Note: the PDK is modified. The flow below ran on IHP SG13G2 with a modified .lib file, in which the cells' delays, pin capacitances and power were randomly rescaled. The results are therefore not those of the original IHP SG13G2. The other PDK files (.lef, .gds, wire RC) are unchanged.

`config.mk`:
```
export PLATFORM = ihp-sg13g2
export DESIGN_NAME = alu_ctrl_seq
export DESIGN_NICKNAME = d
export VERILOG_FILES = /design/src/rtl/alu_ctrl_seq.sv
export SDC_FILE = /design/constraint.sdc
export NUM_CORES = 1
export LEC_CHECK = 0
export ABC_CLOCK_PERIOD_IN_PS = 900
export BUFFER_PORTS_ARGS = -buffer_cell sg13g2_buf_1
export CAP_MARGIN = 0
export CELL_PAD_IN_SITES_DETAIL_PLACEMENT = 1
export CELL_PAD_IN_SITES_GLOBAL_PLACEMENT = 1
export CORE_UTILIZATION = 38
export DETAILED_ROUTE_END_ITERATION = 6
export HOLD_SLACK_MARGIN = 0.05
export LIB_FILES = /design/modified/sg13g2_stdcell_typ_1p20V_25C.lib
export PLACE_DENSITY = 0.76
export SYNTH_ARGS = -nofsm -noshare
export SYNTH_HDL_FRONTEND = slang
export SYNTH_SLANG_ARGS = --single-unit
```
`constraint.sdc`:
```
create_clock -name clk -period 0.9 [get_ports clk]
set_clock_uncertainty 0.05 [all_clocks]
set_input_delay 0.27 -clock clk [delete_from_list [all_inputs] [get_ports clk]]
set_output_delay 0.27 -clock clk [all_outputs]
set_load 0.005 [all_outputs]
```
`src/rtl/alu_ctrl_seq.sv`:
```
// ALU control unit: registered ALUOp/Funct decode plus a mult/div sequencer that stalls upstream.
// Optional macro ALU_CTRL_SHIFT_EN adds sll/srl/sra decodes; without it those Funct codes are illegal.
module alu_ctrl_seq #(
    parameter int DATA_W    = 32,
    parameter int CTRL_W    = 4,
    parameter int MD_CYCLES = DATA_W
) (
    input  logic              clk,
    input  logic              reset,
    input  logic              valid_in,
    input  logic [1:0]        ALUOp,
    input  logic [5:0]        Funct,
    output logic              ready,
    output logic [CTRL_W-1:0] alu_ctrl,
    output logic              ctrl_valid,
    output logic              illegal,
    output logic              md_start,
    output logic [1:0]        md_op,
    output logic              md_done
);

    localparam int CNT_W = $clog2(MD_CYCLES + 1);
    localparam logic [CNT_W-1:0] CNT_LAST = CNT_W'(MD_CYCLES - 1);

    typedef enum logic [0:0] {
        IDLE   = 1'b0,
        MD_RUN = 1'b1
    } state_e;

    // Handshake: a request is taken on a rising edge where valid_in & ready are both high.
    // ready drops for exactly MD_CYCLES cycles after a mult/div is taken; valid_in is ignored then.

    state_e            state_q, state_d;
    logic [CNT_W-1:0]  cnt_q, cnt_d;
    logic [CTRL_W-1:0] alu_ctrl_q, alu_ctrl_d;
    logic [1:0]        md_op_q, md_op_d;
    logic              ctrl_valid_q, ctrl_valid_d;
    logic              illegal_q, illegal_d;
    logic              md_start_q, md_start_d;
    logic              md_done_q, md_done_d;

    logic       accept;
    logic [3:0] dec_op;
    logic       dec_illegal;
    logic       dec_md;

    always_comb begin
        dec_op      = 4'b0000;
        dec_illegal = 1'b0;
        dec_md      = 1'b0;
        case (ALUOp)
            2'b00: dec_op = 4'b0010;
            2'b01: dec_op = 4'b0110;
            2'b10: begin
                case (Funct)
                    6'b100000: dec_op = 4'b0010;
                    6'b100010: dec_op = 4'b0110;
                    6'b100100: dec_op = 4'b0000;
                    6'b100101: dec_op = 4'b0001;
                    6'b101010: dec_op = 4'b0111;
                    6'b100111: dec_op = 4'b1100;
                    6'b011000, 6'b011001,
                    6'b011010, 6'b011011: dec_md = 1'b1;
`ifdef ALU_CTRL_SHIFT_EN
                    6'b000000: dec_op = 4'b1000;
                    6'b000010: dec_op = 4'b1001;
                    6'b000011: dec_op = 4'b1010;
`endif
                    default:   dec_illegal = 1'b1;
                endcase
            end
            default: dec_illegal = 1'b1;
        endcase
    end

    assign accept = valid_in & ready;

    always_comb begin
        state_d      = state_q;
        cnt_d        = cnt_q;
        alu_ctrl_d   = alu_ctrl_q;
        md_op_d      = md_op_q;
        ctrl_valid_d = 1'b0;
        illegal_d    = 1'b0;
        md_start_d   = 1'b0;
        md_done_d    = 1'b0;
        case (state_q)
            IDLE: begin
                if (accept) begin
                    ctrl_valid_d = 1'b1;
                    if (dec_md) begin
                        // alu_ctrl is left alone so the ALU keeps its last setting during mult/div
                        md_start_d = 1'b1;
                        md_op_d    = Funct[1:0];
                        cnt_d      = '0;
                        state_d    = MD_RUN;
                    end else begin
                        alu_ctrl_d = dec_illegal ? '0 : CTRL_W'(dec_op);
                        illegal_d  = dec_illegal;
                    end
                end
            end
            MD_RUN: begin
                if (cnt_q == CNT_LAST) begin
                    md_done_d = 1'b1;
                    cnt_d     = '0;
                    state_d   = IDLE;
                end else begin
                    cnt_d = cnt_q + 1'b1;
                end
            end
            default: state_d = IDLE;
        endcase
    end

    always_ff @(posedge clk) begin
        if (reset) begin
            state_q      <= IDLE;
            cnt_q        <= '0;
            alu_ctrl_q   <= '0;
            md_op_q      <= 2'b00;
            ctrl_valid_q <= 1'b0;
            illegal_q    <= 1'b0;
            md_start_q   <= 1'b0;
            md_done_q    <= 1'b0;
        end else begin
            state_q      <= state_d;
            cnt_q        <= cnt_d;
            alu_ctrl_q   <= alu_ctrl_d;
            md_op_q      <= md_op_d;
            ctrl_valid_q <= ctrl_valid_d;
            illegal_q    <= illegal_d;
            md_start_q   <= md_start_d;
            md_done_q    <= md_done_d;
        end
    end

    assign ready      = (state_q == IDLE);
    assign alu_ctrl   = alu_ctrl_q;
    assign md_op      = md_op_q;
    assign ctrl_valid = ctrl_valid_q;
    assign illegal    = illegal_q;
    assign md_start   = md_start_q;
    assign md_done    = md_done_q;

`ifndef SYNTHESIS
    a_illegal_with_valid: assert property (@(posedge clk) disable iff (reset)
        illegal_q |-> ctrl_valid_q);
    a_start_with_valid: assert property (@(posedge clk) disable iff (reset)
        md_start_q |-> ctrl_valid_q);
    a_cnt_bound: assert property (@(posedge clk) disable iff (reset)
        cnt_q <= CNT_LAST);
    a_start_not_illegal: assert property (@(posedge clk) disable iff (reset)
        md_start_q |-> !illegal_q);
`endif

endmodule

```
`ihp-sg13g2_excerpts/config.mk`:
```
# From ihp-sg13g2/config.mk (excerpt)
# The design's config.mk overrides what is set with ?=.
export DONT_USE_CELLS += \
sg13g2_lgcp_1 \
sg13g2_sighold \
sg13g2_slgcp_1 \
sg13g2_dfrbp_2
export IO_PLACER_V ?= Metal2
export IO_PLACER_H ?= Metal3
export CORE_MARGIN ?= 17.5
export PLACE_DENSITY ?= 0.65
export MIN_ROUTING_LAYER    ?= Metal2
export MAX_ROUTING_LAYER    ?= Metal5
```
`ihp-sg13g2_excerpts/tech.lef`:
```
# From ihp-sg13g2/lef/sg13g2_tech.lef (excerpt)
LAYER Metal2
  TYPE ROUTING ;
  DIRECTION VERTICAL ;
  PITCH 0.48 ;
  WIDTH 0.20 ;
END Metal2
LAYER Metal3
  TYPE ROUTING ;
  DIRECTION HORIZONTAL ;
  PITCH 0.42 ;
  WIDTH 0.20 ;
END Metal3
LAYER Metal4
  TYPE ROUTING ;
  DIRECTION VERTICAL ;
  PITCH 0.48 ;
  WIDTH 0.20 ;
END Metal4
LAYER Metal5
  TYPE ROUTING ;
  DIRECTION HORIZONTAL ;
  PITCH 0.42 ;
  WIDTH 0.20 ;
END Metal5
# From ihp-sg13g2/lef/sg13g2_stdcell.lef (excerpt)
SITE CoreSite
  CLASS CORE ;
  SIZE 0.48 BY 3.78 ;
END CoreSite
```
`ihp-sg13g2_excerpts/setRC.tcl`:
```
# From ihp-sg13g2/setRC.tcl (excerpt)
# kohm/um and pF/um, for estimates until the routed wires are extracted.
set_layer_rc -layer Metal2 -resistance 2.53519E-03 -capacitance 1.69121E-04
set_layer_rc -layer Metal3 -resistance 1.54329E-03 -capacitance 1.82832E-04
set_layer_rc -layer Metal4 -resistance 6.31424E-04 -capacitance 1.66454E-04
set_layer_rc -layer Metal5 -resistance 6.84051E-04 -capacitance 8.57431E-05
set_wire_rc -signal -resistance 2.07259E-03 -capacitance 1.73072E-04
set_wire_rc -clock -resistance 2.48603E-03 -capacitance 1.44812E-04
```
`ihp-sg13g2_excerpts/modified/cells.lib`:
```
/* modified .lib: these are not the original PDK's values */
/* Excerpt of the modified library that the flow read. Cells: for some kinds of gate, the type with
   the most instances after synthesis (run 1). Some cells of the worst setup path after layout (run
   1) are included. Some of that path's arcs have their delay table, with only the index points near
   the path's slews and loads. Further tables are examples, with their first few index points only.
   Other cells, attributes and tables are omitted. */
/* /design/modified/sg13g2_stdcell_typ_1p20V_25C.lib (modified) */
library (sg13g2_stdcell_typ_1p20V_25C) {
  delay_model : table_lookup;
  capacitive_load_unit (1,pf);
  leakage_power_unit : "1pW";
  time_unit : "1ns";
  voltage_unit : "1V";
  input_threshold_pct_fall : 50;
  input_threshold_pct_rise : 50;
  nom_voltage : 1.2;
  output_threshold_pct_fall : 50;
  output_threshold_pct_rise : 50;
  slew_lower_threshold_pct_fall : 20;
  slew_lower_threshold_pct_rise : 20;
  slew_upper_threshold_pct_fall : 80;
  slew_upper_threshold_pct_rise : 80;
  power_lut_template (POWER_7x7ds1) {
    variable_1 : input_transition_time;
    variable_2 : total_output_net_capacitance;
  }
  lu_table_template (TIMING_DELAY_7x7ds1) {
    variable_1 : input_net_transition;
    variable_2 : total_output_net_capacitance;
  }
  power_lut_template (passive_POWER_7x1ds1) {
    variable_1 : input_transition_time;
  }
  cell (sg13g2_a21oi_1) {
    area : 9.072;
    cell_leakage_power : 265.587;
    pin (Y) {
      direction : "output";
      function : "!((A1*A2)+B1)";
      max_capacitance : 0.3;
      timing () {
        related_pin : "A1";
        timing_sense : negative_unate;
        timing_type : combinational;
        cell_rise (TIMING_DELAY_7x7ds1) {
          index_1 ("0.0186, 0.0966, 0.174");
          index_2 ("0.001, 0.0234");
          values ( \
            "0.03659, 0.139388", \
            "0.0566653, 0.164706", \
            "0.0676545, 0.185993" \
          );
        }
      }
      internal_power () {
        related_pin : "B1";
        rise_power (POWER_7x7ds1) {
          index_1 ("0.0186, 0.0966, 0.174");
          index_2 ("0.001, 0.0234");
          values ( \
            "0.00231502, 0.00277691", \
            "0.00225366, 0.00252001", \
            "0.00241263, 0.00244099" \
          );
        }
      }
    }
    pin (A1) {
      direction : "input";
      capacitance : 0.00204947;
      rise_capacitance : 0.00203043;
      fall_capacitance : 0.00206851;
    }
    pin (A2) {
      direction : "input";
      capacitance : 0.00207365;
      rise_capacitance : 0.00210516;
      fall_capacitance : 0.00204215;
    }
    pin (B1) {
      direction : "input";
      capacitance : 0.00195724;
      rise_capacitance : 0.00200518;
      fall_capacitance : 0.0019093;
    }
  }
  cell (sg13g2_and3_1) {
    area : 12.7008;
    cell_leakage_power : 378.388;
    pin (X) {
      direction : "output";
      function : "(A*B*C)";
      max_capacitance : 0.3;
      timing () {
        related_pin : "A";
        timing_sense : positive_unate;
        timing_type : combinational;
        cell_rise (TIMING_DELAY_7x7ds1) {
          index_1 ("0.0186, 0.0966, 0.174");
          index_2 ("0.001, 0.0234, 0.039");
          values ( \
            "0.0647283, 0.119166, 0.150819", \
            "0.087624, 0.142429, 0.17429", \
            "0.104291, 0.160201, 0.192078" \
          );
        }
      }
    }
    pin (A) {
      direction : "input";
      capacitance : 0.001775;
      rise_capacitance : 0.00177002;
      fall_capacitance : 0.00177998;
    }
    pin (B) {
      direction : "input";
      capacitance : 0.00176009;
      rise_capacitance : 0.00178957;
      fall_capacitance : 0.0017306;
    }
    pin (C) {
      direction : "input";
      capacitance : 0.00176574;
      rise_capacitance : 0.00180363;
      fall_capacitance : 0.00172784;
    }
  }
  cell (sg13g2_buf_16) {
    area : 45.36;
    cell_leakage_power : 3061.71;
    pin (X) {
      direction : "output";
      function : "A";
      max_capacitance : 4.8;
    }
    pin (A) {
      direction : "input";
      capacitance : 0.0127874;
      rise_capacitance : 0.0130018;
      fall_capacitance : 0.012573;
    }
  }
  cell (sg13g2_buf_2) {
    area : 9.072;
    pin (X) {
      direction : "output";
      function : "A";
      max_capacitance : 0.6;
      timing () {
        related_pin : "A";
        timing_sense : positive_unate;
        timing_type : combinational;
        cell_rise (TIMING_DELAY_7x7ds1) {
          index_1 ("0.0186, 0.0966");
          index_2 ("0.001, 0.0468");
          values ( \
            "0.0543863, 0.122416", \
            "0.0907031, 0.159781" \
          );
        }
        cell_fall (TIMING_DELAY_7x7ds1) {
          index_1 ("0.0186, 0.0966, 0.174");
          index_2 ("0.001, 0.0468");
          values ( \
            "0.0592163, 0.118891", \
            "0.0944088, 0.155345", \
            "0.117547, 0.18033" \
          );
        }
      }
    }
    pin (A) {
      direction : "input";
      capacitance : 0.00196444;
      rise_capacitance : 0.00199725;
      fall_capacitance : 0.00193164;
    }
  }
  cell (sg13g2_dfrbpq_1) {
    area : 48.9888;
    cell_leakage_power : 730.038;
    pin (Q) {
      direction : "output";
      function : "IQ";
      max_capacitance : 0.3;
    }
    pin (CLK) {
      direction : "input";
      capacitance : 0.00196647;
      rise_capacitance : 0.00210824;
      fall_capacitance : 0.00180108;
      internal_power () {
        rise_power (passive_POWER_7x1ds1) {
          index_1 ("0.0186, 0.0966");
          values ( \
            "0.0100526, 0.00970106" \
          );
        }
      }
    }
    pin (D) {
      direction : "input";
      capacitance : 0.00100793;
      rise_capacitance : 0.00100077;
      fall_capacitance : 0.0010151;
    }
    pin (RESET_B) {
      direction : "input";
      capacitance : 0.00361153;
      rise_capacitance : 0.00361858;
      fall_capacitance : 0.00360565;
    }
    ff (IQ,IQN) {
      clear : "RESET_B'";
      clocked_on : "CLK";
      next_state : "D";
    }
  }
  cell (sg13g2_dfrbpq_2) {
    area : 50.8032;
    pin (Q) {
      direction : "output";
      function : "IQ";
      max_capacitance : 0.6;
      timing () {
        related_pin : "CLK";
        timing_sense : non_unate;
        timing_type : rising_edge;
        cell_fall (TIMING_DELAY_7x7ds1) {
          index_1 ("0.0186, 0.0966");
          index_2 ("0.001, 0.0468");
          values ( \
            "0.125097, 0.171877", \
            "0.15328, 0.200006" \
          );
        }
      }
    }
    pin (CLK) {
      direction : "input";
      capacitance : 0.00197313;
      rise_capacitance : 0.00211514;
      fall_capacitance : 0.00180745;
    }
    pin (D) {
      direction : "input";
      capacitance : 0.00101053;
      rise_capacitance : 0.00100346;
      fall_capacitance : 0.0010176;
    }
    pin (RESET_B) {
      direction : "input";
      capacitance : 0.00364281;
      rise_capacitance : 0.00365017;
      fall_capacitance : 0.00363668;
    }
    ff (IQ,IQN) {
      clear : "RESET_B'";
      clocked_on : "CLK";
      next_state : "D";
    }
  }
  cell (sg13g2_inv_1) {
    area : 5.4432;
    cell_leakage_power : 170.739;
    pin (Y) {
      direction : "output";
      function : "!(A)";
      max_capacitance : 0.3;
      timing () {
        related_pin : "A";
        timing_sense : negative_unate;
        timing_type : combinational;
        cell_rise (TIMING_DELAY_7x7ds1) {
          index_1 ("0.0186, 0.0966");
          index_2 ("0.001, 0.0234");
          values ( \
            "0.0168631, 0.0696155", \
            "0.0326634, 0.104451" \
          );
        }
      }
    }
    pin (A) {
      direction : "input";
      capacitance : 0.0025807;
      rise_capacitance : 0.00262728;
      fall_capacitance : 0.00253414;
    }
  }
  cell (sg13g2_nand2_1) {
    area : 7.2576;
    cell_leakage_power : 205.551;
    pin (Y) {
      direction : "output";
      function : "!(A*B)";
      max_capacitance : 0.3;
      timing () {
        related_pin : "A";
        timing_sense : negative_unate;
        timing_type : combinational;
        cell_rise (TIMING_DELAY_7x7ds1) {
          index_1 ("0.0186, 0.0966, 0.174");
          index_2 ("0.001, 0.0234");
          values ( \
            "0.0265801, 0.101627", \
            "0.0511356, 0.15153", \
            "0.0633898, 0.19107" \
          );
        }
      }
    }
    pin (A) {
      direction : "input";
      capacitance : 0.0023376;
      rise_capacitance : 0.00237139;
      fall_capacitance : 0.00230382;
    }
    pin (B) {
      direction : "input";
      capacitance : 0.00241228;
      rise_capacitance : 0.00250778;
      fall_capacitance : 0.00231676;
    }
  }
  cell (sg13g2_nor2b_1) {
    area : 9.072;
    cell_leakage_power : 184.966;
    pin (Y) {
      direction : "output";
      function : "!(A+!B_N)";
      max_capacitance : 0.3;
      timing () {
        related_pin : "A";
        timing_sense : negative_unate;
        timing_type : combinational;
        cell_rise (TIMING_DELAY_7x7ds1) {
          index_1 ("0.0186, 0.0966, 0.174");
          index_2 ("0.001, 0.0234, 0.039");
          values ( \
            "0.0413267, 0.196663, 0.30216", \
            "0.0681573, 0.237931, 0.343562", \
            "0.0826211, 0.277058, 0.384356" \
          );
        }
      }
      internal_power () {
        related_pin : "B_N";
        rise_power (POWER_7x7ds1) {
          index_1 ("0.0186, 0.0966");
          index_2 ("0.001, 0.0234, 0.039");
          values ( \
            "0.00449682, 0.0046692, 0.00465689", \
            "0.00439413, 0.00461478, 0.00471133" \
          );
        }
      }
    }
    pin (A) {
      direction : "input";
      capacitance : 0.00219261;
      rise_capacitance : 0.00224803;
      fall_capacitance : 0.00213718;
    }
    pin (B_N) {
      direction : "input";
      capacitance : 0.00169945;
      rise_capacitance : 0.0017221;
      fall_capacitance : 0.0016768;
    }
  }
  cell (sg13g2_o21ai_1) {
    area : 9.072;
    cell_leakage_power : 217.821;
    pin (Y) {
      direction : "output";
      function : "!((A1+A2)*B1)";
      max_capacitance : 0.3;
      timing () {
        related_pin : "A1";
        timing_sense : negative_unate;
        timing_type : combinational;
        cell_rise (TIMING_DELAY_7x7ds1) {
          index_1 ("0.0186, 0.0966, 0.174");
          index_2 ("0.001, 0.0234, 0.039");
          values ( \
            "0.0634994, 0.212446, 0.314435", \
            "0.0905809, 0.24323, 0.345488", \
            "0.10819, 0.269577, 0.372209" \
          );
        }
      }
    }
    pin (A1) {
      direction : "input";
      capacitance : 0.00279839;
      rise_capacitance : 0.00287527;
      fall_capacitance : 0.0027215;
    }
    pin (A2) {
      direction : "input";
      capacitance : 0.0027727;
      rise_capacitance : 0.00292786;
      fall_capacitance : 0.00261754;
    }
    pin (B1) {
      direction : "input";
      capacitance : 0.00266399;
      rise_capacitance : 0.00273868;
      fall_capacitance : 0.0025893;
    }
  }
  cell (sg13g2_or4_1) {
    area : 14.5152;
    cell_leakage_power : 207.262;
    pin (X) {
      direction : "output";
      function : "(A+B+C+D)";
      max_capacitance : 0.3;
      timing () {
        related_pin : "A";
        timing_sense : positive_unate;
        timing_type : combinational;
        cell_rise (TIMING_DELAY_7x7ds1) {
          index_1 ("0.0186, 0.0966, 0.174");
          index_2 ("0.001, 0.0234");
          values ( \
            "0.066199, 0.134447", \
            "0.108417, 0.176516", \
            "0.137591, 0.2069" \
          );
        }
      }
    }
    pin (A) {
      direction : "input";
      capacitance : 0.00175974;
      rise_capacitance : 0.00176869;
      fall_capacitance : 0.00175078;
    }
    pin (B) {
      direction : "input";
      capacitance : 0.00169806;
      rise_capacitance : 0.00172193;
      fall_capacitance : 0.0016742;
    }
    pin (C) {
      direction : "input";
      capacitance : 0.00167579;
      rise_capacitance : 0.00171045;
      fall_capacitance : 0.00164113;
    }
    pin (D) {
      direction : "input";
      capacitance : 0.00161996;
      rise_capacitance : 0.00169087;
      fall_capacitance : 0.00154905;
    }
  }
  cell (sg13g2_tiehi) {
    area : 7.2576;
    cell_leakage_power : 151.553;
    pin (L_HI) {
      direction : "output";
      function : "1";
    }
  }
  cell (sg13g2_xor2_1) {
    area : 14.5152;
    cell_leakage_power : 280.922;
    pin (X) {
      direction : "output";
      function : "(A^B)";
      max_capacitance : 0.3;
      timing () {
        related_pin : "A";
        timing_sense : non_unate;
        timing_type : combinational;
        cell_rise (TIMING_DELAY_7x7ds1) {
          index_1 ("0.0186, 0.0966, 0.174");
          index_2 ("0.001, 0.0234");
          values ( \
            "0.060488, 0.196387", \
            "0.0899598, 0.23048", \
            "0.107996, 0.259179" \
          );
        }
      }
    }
    pin (A) {
      direction : "input";
      capacitance : 0.00591763;
      rise_capacitance : 0.00598806;
      fall_capacitance : 0.00584719;
    }
    pin (B) {
      direction : "input";
      capacitance : 0.00528968;
      rise_capacitance : 0.00537327;
      fall_capacitance : 0.00520608;
    }
  }
}
```
Results with the modified .lib:
Cells and area after synthesis (run 1), for the excerpt's cell types

Instances and area:

| library cell                  | number | total area (um^2) |
|---|---|---|
| dfrbpq_1                      | 17     | 832.8 |
| a21oi_1                       | 10     | 90.7 |
| nor2b_1                       | 6      | 54.4 |
| nand2_1                       | 6      | 43.5 |
| inv_1                         | 6      | 32.7 |
| o21ai_1                       | 5      | 45.4 |
| and3_1                        | 4      | 50.8 |
| xor2_1                        | 2      | 29.0 |
| buf_16                        | 1      | 45.4 |
| or4_1                         | 1      | 14.5 |
| buf_2                         | 1      | 9.1 |
| tiehi                         | 1      | 7.3 |
| types not in the excerpt (20) | 41     | 453.5 |
| all cells                     | 101    | 1709.1 |

Slew, load and delay along the final worst setup path (run 1)

Extracted parasitics: loads include the wires, and delays are computed at the effective capacitance, not at the whole load.

Kind: reg-to-output
Launch clock arrival: 0.1617 ns

Arcs:

| library cell | pins     | edge in and out | wire delay to the input (ns) | input slew (ns) | fanout | load capacitance (pF) | arc delay (ns) | output arrival (ns) |
|---|---|---|---|---|---|---|---|---|
| dfrbpq_2     | CLK to Q | rise to fall    | 0.0000                       | 0.0476          | 5      | 0.0152                | 0.1500         | 0.3117 |
| buf_2        | A to X   | fall to fall    | 0.0002                       | 0.0272          | 3      | 0.0115                | 0.0768         | 0.3887 |
| inv_1        | A to Y   | fall to rise    | 0.0001                       | 0.0292          | 4      | 0.0135                | 0.0500         | 0.4388 |
| buf_2        | A to X   | rise to rise    | 0.0001                       | 0.0513          | 1      | 0.0071                | 0.0787         | 0.5175 |

Arrival time: 0.5176 ns
Data required time: 0.5800 ns
Slack: 0.0624 ns

Results with the modified .lib:
==> results.txt, run 1 <==
count of final setup violators: 0
main area contributors after synthesis: sg13g2_dfrbpq_1, sg13g2_a21oi_1, sg13g2_nor2b_1
MaxCap Viol Count: 0
fraction of layout instances using a drive strength above 1: 11.4%
element type at the critical path start: flop
compound-gate portion of the synthesized area: 10.8%
Port Buffers: 21
dominant synthesized flop cell: sg13g2_dfrbpq_1
vias post-DR: 855
largest family of logic cells by synthesized area: simple AND/OR/NAND/NOR gates
WL Metal2: 2.08 mm
result of the run: finished, final reports clean
number of cells traversed by the worst hold path: 2
most common cell in the synthesized netlist: sg13g2_dfrbpq_1
ant diodes: 0
HPWL Detailed: 2.86 mm
family of cells with the greatest summed delay on the critical path: buffers and inverters
y dimension of the die: 102 µm
summed area of non-filler cells in the final layout: 0.00215 mm²
average wire length per cell after detail routing: 20.6 µm
routed length on Metal4: 13 µm
Max clock buf depth: 2
vias in the first global route: 925
Reg2Reg Capture Point: cnt_q[4]
GR Util All Layers: 4.94%
number of synthesized register bits: 17
combined buffer and inverter count along the critical path: 3
cell count after placement: 156
number of max-fanout violations in the final report: 0
Placement Setup Slack: -0.0854 ns
xor-xnor portion of the synthesized cell area: 1.70%
row cnt: 17
Worst setup EP type: primary output
Worst path most repeated cell: sg13g2_buf_2
number of cells on the worst reg-to-reg path: 5
leading area contributor after synthesis: sg13g2_dfrbpq_1
hold path endpoint: alu_ctrl[0]
Max Clk Rate: 1.19 GHz
cells after synthesis: 101
R2R Path Start: state_q
Area Overhead vs Synth: 26.0%
routed wl Metal3: 1.35 mm
drt drc: 0
clock-pin slew on the worst setup and hold paths: 0.05 ns
Max FO, Critical Path: 5
Total Wirelength: 3.44 mm
later-pin clock latency in the skew report: 0.16 ns
final worst path period share: 93.1%
number of warnings printed during yosys synthesis: 1
largest net degree at the start of global routing: 9
post-layout power: 1320 µW
horizontal extent of the die: 102 µm
Die Outline Area: 0.0104 mm²
number of hold violations in the final report: 0
Tap Cells: 0
count of TritonRoute iterations in the first routing pass: 4
CTS sink cnt: 17
number of top-level design ports: 22
drt initial violations: 31
worst endpoint data arrival time: 0.52 ns
global-route congestion overflow total: 0
highest cell delay on the worst timing path: 0.15 ns
worst hold start: alu_ctrl[0]
minimum period implied by the final worst setup slack: 0.838 ns
antenna violations before repair: 0
number of nets still failing antenna checks after routing: 0
power per unit of standard cell area: 613 mW/mm²
Seq/Total Area, Yosys: 48.7%
VDD IR-drop max: 0.00486 V
Pleak: 0.302 µW
area fraction in and, or, nand and nor cells after synthesis: 31.4%
H-tree lvl count: 2
routability cong.: 0.475
setup total negative slack: 0 ns
Worst Slack Setup Final: 0.0624 ns
Slew headroom: 93.8%
number of buffers added by the clock tree synthesis step: 5
mean post-synth cell area: 16.9 µm²
clock tree from TritonCTS: done
slowest library cell on the worst path: sg13g2_dfrbpq_2
Synth top area share: 48.7%
final layout net count: 177
Via-to-Cell Ratio: 5.12
number of non-filler instances in the completed layout: 167
commonest cells in the synthesized netlist: sg13g2_dfrbpq_1, sg13g2_a21oi_1, sg13g2_inv_1, sg13g2_nand2_1, sg13g2_nor2b_1
count of hold buffers inserted by post-cts repair: 0
placed cell areas: 0.00205 mm²
Crit path required time: 0.58 ns
global-route wire length before repair: 5.72 mm
category of the critical setup timing path: reg -> out
starting density of the core: 39.9%
worst-margin pin slew: 0.155 ns
portion of netlist area occupied by mux cells: 0%
Post-Synthesis Cell Area: 0.00171 mm²
Yosys cell types: 32
Critical Path, Cell by Cell: buf_2, inv_1, buf_2
Final Slew Violations: 0
Core ar.: 0.00429 mm²
root buffer cell: sg13g2_buf_2
setup repair after global routing missed its margin: false
worst-case register-to-register setup slack: 0.11 ns
worst hold-check path type: reg -> reg
## per-stage QoR
stage / hold WS, ns / utilization (%)
CTS: 0.175 / 49.6
floorplan: 0.151 / -
finish: 0.172 / 50.2
global placement: 0.163 / 47.9
global route: 0.199 / 50.2
detailed placement: 0.164 / 47.9
## worst max-delay path by stage
stage / slack [ns] / startpoint / to / depth (start not counted)
after floorplan: 0.03 / Funct[3] / alu_ctrl[0] / 5
after global placement: -0.07 / Funct[4] / alu_ctrl[3] / 5
after detailed placement: -0.09 / Funct[5] / illegal / 6
after CTS: 0.02 / state_q / ready / 3
after global routing: 0.008 / state_q / ready / 3
final: 0.06 / state_q / ready / 3
## final cells by class
class                   instances  area [µm²]
clock buffers                   8        72.6
fillers                       327        2130
inverters                       6        32.7
multi-input cells              73         751
flip-flops and latches         17         835
tie cells                      17         123
repair buffers                 46         339
## sequential cells by signal (all words and copies together), names as in the netlist
signal and cells:
alu_ctrl 4, state_q 1, md_start 1, illegal 1, ctrl_valid 1, cnt_q 6
md_done 1, md_op 2
## where the power goes
group	switching (µW)	internal, µW
logic	50.8	43.7
clock network	139	144
registers	3.17	938
total	193	1130
## cells by family after synthesis
family | Yosys count
flip-flops | 17
other | 1
XOR/XNOR | 2
AO/OA/AOI/OAI | 19
buffers and inverters | 10
AND/OR/NAND/NOR | 52
## cell usage in the layout (no fill, tap or decap)
master,n
sg13g2_a21o_1,1
sg13g2_a21oi_1,10
sg13g2_a221oi_1,1
sg13g2_a22oi_1,2
sg13g2_and2_1,2
sg13g2_and3_1,4
sg13g2_and4_1,1
sg13g2_buf_1,43
sg13g2_buf_2,11
sg13g2_dfrbpq_1,16
sg13g2_dfrbpq_2,1
sg13g2_inv_1,6
sg13g2_nand2_1,6
sg13g2_nand2b_1,5
sg13g2_nand2b_2,1
sg13g2_nand3_1,3
sg13g2_nand3b_1,4
sg13g2_nand4_1,2
sg13g2_nor2_1,5
sg13g2_nor2_2,2
sg13g2_nor2b_1,6
sg13g2_nor2b_2,2
sg13g2_nor3_1,4
sg13g2_nor3_2,1
sg13g2_nor4_1,1
sg13g2_nor4_2,1
sg13g2_o21ai_1,5
sg13g2_or3_1,1
sg13g2_or4_1,1
sg13g2_tiehi,17
sg13g2_xor2_1,2
## worst register-to-register path, stage delays in order, from the launching register on
cell and delay, ns:
sg13g2_dfrbpq_2 0.15, sg13g2_buf_1 0.07, sg13g2_nor2b_1 0.09, sg13g2_and4_1 0.18, sg13g2_nand3b_1 0.11, sg13g2_a21oi_1 0.05
## what timing repair did
item,CTS,global route
endpoints found under the setup margin,1,1
cloned,0,0
endpoints found under the hold margin,0,0
resized for setup,1,2
setup buffers,0,3
## metal layers
| layer | share of wire, % | global-route usage [%] | vias up |
|---|---|---|---|
| Metal1 | - | - | 476 |
| Metal2 | 60 | 13.6 | 373 |
| Metal3 | 39 | 7.06 | 6 |
| Metal4 | 0.38 | 0 | 0 |
| Metal5 | 0 | 0 | - |
Power figures use the tool's default switching activity.
==> run 2: changes to the inputs <==
--- a/config.mk
+++ b/config.mk
@@ -15,6 +15,8 @@
 export HOLD_SLACK_MARGIN = 0.05
 export LIB_FILES = /design/modified/sg13g2_stdcell_typ_1p20V_25C.lib
 export PLACE_DENSITY = 0.76
+export RECOVER_POWER = 100
 export SYNTH_ARGS = -nofsm -noshare
 export SYNTH_HDL_FRONTEND = slang
 export SYNTH_SLANG_ARGS = --single-unit
+export TNS_END_PERCENT = 30
Results with the modified .lib:
==> run 2 against run 1 <==
Hold slack is essentially flat; sequential share of layout area grew 0.26 points; total power is essentially flat; first-iteration DRC count shrank 6.5%; cell area shrank 0.67%; critical endpoint is now alu_ctrl[0]; highest routed layer unchanged.
==> results.txt, run 2 (synthesized netlist as in run 1, its figures left out) <==
count of TritonRoute iterations in the first routing pass: 4 (unchanged)
Max Clk Rate: 1.18 GHz (was 1.19 GHz)
Pleak: 0.304 µW (was 0.302 µW)
number of flip-flops in the largest register: 6 (unchanged)
horizontal extent of the die: 102 µm (unchanged)
later-pin clock latency in the skew report: 0.16 ns (about the same)
element type at the critical path start: input port (was flop)
Max FO, Critical Path: 5 (unchanged)
count of hold buffers inserted by post-cts repair: 0 (unchanged)
area taken by multi-input logic gates: 738 µm² (was 751 µm²)
Core ar.: 0.00429 mm² (unchanged)
final layout net count: 177 (unchanged)
Area Overhead vs Synth: 25.2% (was 26.0%)
largest net degree at the start of global routing: 9 (unchanged)
number of max-fanout violations in the final report: 0 (unchanged)
worst-margin pin slew: 0.160 ns (was 0.155 ns)
clock tree from TritonCTS: done (unchanged)
routability cong.: 0.475 (unchanged)
MaxCap Viol Count: 0 (unchanged)
clock-pin slew on the worst setup and hold paths: 0.05 ns (about the same)
setup repair after global routing missed its margin: false (unchanged)
global-route wire length before repair: 5.72 mm (unchanged)
Crit path required time: 0.93 ns (was 0.58 ns)
count of final setup violators: 0 (unchanged)
Final Slew Violations: 0 (unchanged)
drt initial violations: 29 (was 31)
Total Wirelength: 3.43 mm (was 3.44 mm)
Critical Path, Cell by Cell: buf_1, buf_1, nand2b_1, or4_1, a21oi_1 (was buf_2, inv_1, buf_2)
R2R Path Start: state_q (unchanged)
final worst path period share: 94.2% (was 93.1%)
Via-to-Cell Ratio: 5.12 (unchanged)
fraction of layout instances using a drive strength above 1: 9.58% (was 11.4%)
vias post-DR: 855 (unchanged)
number of hold violations in the final report: 0 (unchanged)
root buffer cell: sg13g2_buf_2 (unchanged)
summed area of non-filler cells in the final layout: 0.00214 mm² (was 0.00215 mm²)
highest-count cells in the layout ignoring fill and taps: sg13g2_buf_1, sg13g2_tiehi, sg13g2_dfrbpq_1 (unchanged)
ant diodes: 0 (unchanged)
placed cell areas: 0.00205 mm² (unchanged)
CTS sink cnt: 17 (unchanged)
slowest library cell on the worst path: sg13g2_or4_1 (was sg13g2_dfrbpq_2)
VDD IR-drop max: 0.00486 V (about the same)
combined buffer and inverter count along the critical path: 2 (was 3)
antenna violations before repair: 0 (unchanged)
register area: 835 µm² (unchanged)
starting density of the core: 39.9% (unchanged)
H-tree lvl count: 2 (unchanged)
Max clock buf depth: 2 (unchanged)
vias in the first global route: 925 (unchanged)
number of top-level design ports: 22 (unchanged)
worst hold slack after final layout: 0.172 ns (about the same)
highest cell delay on the worst timing path: 0.24 ns (was 0.15 ns)
average wire length per cell after detail routing: 20.5 µm (was 20.6 µm)
result of the run: finished, final reports clean (unchanged)
Worst setup EP type: flop (was primary output)
y dimension of the die: 102 µm (unchanged)
Die Outline Area: 0.0104 mm² (unchanged)
row cnt: 17 (unchanged)
power per unit of standard cell area: 616 mW/mm² (was 613 mW/mm²)
worst hold start: alu_ctrl[0] (unchanged)
worst hold-check path type: reg -> reg (unchanged)
most common cell after layout, fill and taps aside: sg13g2_buf_1 (unchanged)
Port Buffers: 21 (unchanged)
number of filler instances in the final layout: 327 (unchanged)
drt drc: 0 (unchanged)
category of the critical setup timing path: in -> reg (was reg -> out)
HPWL Detailed: 2.86 mm (unchanged)
most flop-heavy register: cnt_q (unchanged)
family of cells with the greatest summed delay on the critical path: simple AND/OR/NAND/NOR gates (was buffers and inverters)
GR Util All Layers: 4.94% (unchanged)
Slew headroom: 93.6% (was 93.8%)
Worst path most repeated cell: sg13g2_buf_1 (was sg13g2_buf_2)
worst endpoint data arrival time: 0.88 ns (was 0.52 ns)
Tap Cells: 0 (unchanged)
Worst Setup SP: valid_in (was state_q)
minimum period implied by the final worst setup slack: 0.848 ns (was 0.838 ns)
number of nets still failing antenna checks after routing: 0 (unchanged)
global-route congestion overflow total: 0 (unchanged)
number of buffers added by the clock tree synthesis step: 5 (unchanged)
==> run 2: cell types whose count changed in the layout (fill, tap and decap cells not counted) <==
cell,change
sg13g2_nor3_1,+1
sg13g2_nand2b_1,+1
sg13g2_buf_2,-1
sg13g2_nand2b_2,-1
sg13g2_buf_1,+1
sg13g2_nor3_2,-1
==> run 2: where the power goes <==
group / switching [µW] / internal, µW
clock network: 140 / 144
registers: 3.21 / 938
logic: 50.0 / 42.9
==> run 2: metal layers <==
metal / share of wire (%) / routed length (µm) / global-route usage (%) / vias to the layer above
Metal1: - / - / - / 475
Metal2: 60 / 2070 / 13.6 / 370
Metal3: 39 / 1330 / 7.06 / 10
Metal4: 0.88 / 30 / 0 / 0
Metal5: 0 / 0 / 0 / -
==> run 2: worst paths after layout <==
| path | end | slack (ns) | cells past startpoint |
|---|---|---|---|
| hold reg to reg | alu_ctrl[0] | 0.17 | 2 |
| setup / recovery | alu_ctrl[0] | 0.05 | 5 |
| setup reg to reg | alu_ctrl[0] | 0.07 | 4 |
| hold / removal | alu_ctrl[0] | 0.17 | 2 |
==> run 2: cell type report <==
class | count | share of cell area [%]
Sequential cell | 17 | 39.0
Multi-Input combinational cell | 73 | 34.5
Timing Repair Buffer | 46 | 15.8
Tie cell | 17 | 5.77
Clock buffer | 8 | 3.39
Inverter | 6 | 1.53
==> run 2: per-stage QoR <==
step           setup WS (ns)  std cells  power (µW)  setup TNS (ns)  utilization, %
3_3_place_gp         -0.0663        156        1040          -0.636            47.9
2_1_floorplan         0.0278        117        1000               0               -
4_1_cts               0.0219        164        1330               0            49.6
5_1_grt              0.00957        167        1370               0            49.9
3_5_place_dp         -0.0854        156        1050          -0.884            47.9
6_report              0.0519        167        1320               0            49.9
==> run 2: what timing repair did <==
item / 4_1_cts / 5_1_grt
endpoints found under the hold margin: 0 / 0
setup buffers: 0 / 3
gates resized for setup: 1 / 2
setup endpoints to repair: 1 / 1
==> run 2: tightest hold or removal path, delay by kind of cell (launching register included) <==
family | cells | cell delay, ns
compound gates | 2 | 0.06
flops | 1 | 0.14
==> run 3: changes to the inputs <==
--- a/config.mk
+++ b/config.mk
@@ -14,7 +14,7 @@
 export DETAILED_ROUTE_END_ITERATION = 6
 export HOLD_SLACK_MARGIN = 0.05
 export LIB_FILES = /design/modified/sg13g2_stdcell_typ_1p20V_25C.lib
-export PLACE_DENSITY = 0.76
+export PLACE_DENSITY = 0.74
 export RECOVER_POWER = 100
 export SYNTH_ARGS = -nofsm -noshare
 export SYNTH_HDL_FRONTEND = slang
Results with the modified .lib:
==> run 3 against run 2 <==
Global-route usage shrank 0.089 points; cell area shrank 0.93%; routed wire length shrank 5.8%; total power grew 0.33%; hold slack gained 0.0028 ns; sequential cell count is the same; critical path depth shrank 2; clock power grew 3%; cell count shrank 1.8%; maximum frequency grew 0.70%; critical endpoint is now ready.
==> results.txt, run 3 (synthesized netlist as in run 1, its figures left out) <==
count of TritonRoute iterations in the first routing pass: 4 (unchanged)
routed wl Metal3: 1.37 mm (was 1.33 mm)
routed length on Metal4: 49 µm (was 30 µm)
global-route wire length before repair: 5.45 mm (was 5.72 mm)
global-route congestion overflow total: 0 (unchanged)
number of nets still failing antenna checks after routing: 0 (unchanged)
horizontal extent of the die: 102 µm (unchanged)
Tap Cells: 0 (unchanged)
root buffer cell: sg13g2_buf_2 (unchanged)
highest-count cells in the layout ignoring fill and taps: sg13g2_buf_1, sg13g2_tiehi, sg13g2_dfrbpq_1 (unchanged)
Final Slew Violations: 0 (unchanged)
row cnt: 17 (unchanged)
post-layout power: 1320 µW (about the same)
Crit path required time: 0.58 ns (was 0.93 ns)
P_sw: 199 µW (was 193 µW)
fraction of power spent switching nets: 15.1% (was 14.7%)
vias post-DR: 828 (was 855)
GR Util All Layers: 4.85% (was 4.94%)
fin util: 49.4% (was 49.9%)
Max FO, Critical Path: 4 (was 5)
VDD IR-drop max: 0.00736 V (was 0.00486 V)
drt initial violations: 15 (was 29)
antenna violations before repair: 0 (unchanged)
Pleak: 0.306 µW (was 0.304 µW)
part of the total power dissipated in sequential elements: 71.2% (was 71.4%)
starting density of the core: 39.9% (unchanged)
minimum period implied by the final worst setup slack: 0.842 ns (was 0.848 ns)
final worst path period share: 93.6% (was 94.2%)
power share of the clock group: 22.1% (was 21.5%)
number of cells on the worst reg-to-reg path: 4 (unchanged)
Port Buffers: 21 (unchanged)
number of filler instances in the final layout: 323 (was 327)
worst-margin pin slew: 0.176 ns (was 0.160 ns)
average wire length per cell after detail routing: 19.7 µm (was 20.5 µm)
element type at the critical path start: flop (was input port)
Core ar.: 0.00429 mm² (unchanged)
CTS sink cnt: 17 (unchanged)
worst hold-check path type: reg -> reg (unchanged)
result of the run: finished, final reports clean (unchanged)
Slew headroom: 93.0% (was 93.6%)
cell internal pwr: 1120 µW (about the same)
most common cell after layout, fill and taps aside: sg13g2_buf_1 (unchanged)
number of top-level design ports: 22 (unchanged)
HPWL Detailed: 2.64 mm (was 2.86 mm)
most flop-heavy register: cnt_q (unchanged)
drt drc: 0 (unchanged)
worst endpoint data arrival time: 0.52 ns (was 0.88 ns)
Via-to-Cell Ratio: 5.05 (was 5.12)
Max Clk Rate: 1.19 GHz (was 1.18 GHz)
Area Overhead vs Synth: 24.0% (was 25.2%)
H-tree lvl count: 2 (unchanged)
number of cells traversed by the worst hold path: 2 (unchanged)
final layout net count: 174 (was 177)
Total Wirelength: 3.23 mm (was 3.43 mm)
count of final setup violators: 0 (unchanged)
number of flip-flops in the largest register: 6 (unchanged)
vias in the first global route: 930 (was 925)
clock tree from TritonCTS: done (unchanged)
WL Metal2: 1.81 mm (was 2.07 mm)
Worst setup EP type: primary output (was flop)
worst hold slack after final layout: 0.175 ns (was 0.172 ns)
part of the power in combinational logic: 6.8% (was 7.0%)
power per unit of standard cell area: 624 mW/mm² (was 616 mW/mm²)
ant diodes: 0 (unchanged)
category of the critical setup timing path: reg -> out (was in -> reg)
Die Outline Area: 0.0104 mm² (unchanged)
clock-pin slew on the worst setup and hold paths: 0.05 ns (about the same)
Max clock buf depth: 2 (unchanged)
number of buffers added by the clock tree synthesis step: 5 (unchanged)
later-pin clock latency in the skew report: 0.18 ns (was 0.16 ns)
routability cong.: 0.472 (was 0.475)
number of max-fanout violations in the final report: 0 (unchanged)
y dimension of the die: 102 µm (unchanged)
fraction of layout instances using a drive strength above 1: 11.0% (was 9.58%)
MaxCap Viol Count: 0 (unchanged)
largest net degree at the start of global routing: 8 (was 9)
number of hold violations in the final report: 0 (unchanged)
[run 3: layer usage]
layer	up-vias	global-route usage [%]	part of all wire, %
Metal1	470	-	-
Metal5	-	0	0
Metal2	352	12.1	56
Metal3	6	7.67	42
Metal4	0	0.234	1.5
[run 3: repair_timing]
action                                  CTS  global route
hold endpoints to repair                  0             0
setup buffers                             0             1
pin swaps                                 0             0
gates resized for setup                   1             2
hold buffers                              0             0
endpoints found under the setup margin    1             1
[run 3: final cells by class]
| cell class | instances | area (µm²) | area share [%] |
|---|---|---|---|
| clock buffers | 8 | 72.6 | 3.42 |
| inverters | 6 | 32.7 | 1.54 |
| multi-input cells | 73 | 737 | 34.8 |
| flip-flops and latches | 17 | 835 | 39.4 |
| tie cells | 17 | 123 | 5.82 |
| repair buffers | 43 | 319 | 15.1 |
[run 3: path summary, 6_finish.rpt]
kind             from     endpoint  slack [ns]
max           state_q        ready        0.06
min          cnt_q[5]     cnt_q[5]        0.17
max reg2reg   state_q  alu_ctrl[0]        0.10
min reg2reg  cnt_q[5]     cnt_q[5]        0.17
[run 3: critical path, stage by stage, from the launching register on]
cell	delay (ns)
sg13g2_dfrbpq_2	0.15
sg13g2_buf_2	0.08
sg13g2_inv_1	0.04
sg13g2_buf_2	0.07
[run 3: metrics by stage]
step	cell area, µm²	instances	TNS, ns	setup WS (ns)
final	2120	164	0	0.0577
after global routing	2120	164	-0.00658	-0.00658
after CTS	2120	163	0	0.00196
after detailed placement	2050	155	-0.898	-0.0817
after global placement	2050	155	-0.737	-0.0817
after floorplan	1830	117	0	0.0278
[run 3: power by group through the flow]
stage	combinational [µW]	clock [µW]	sequential (µW)
2_1_floorplan	46.3	0	954
3_3_place_gp	86.1	0	954
3_5_place_dp	91.0	0	954
4_1_cts	91.3	308	940
5_1_grt	105	344	939
6_report	89.4	292	941
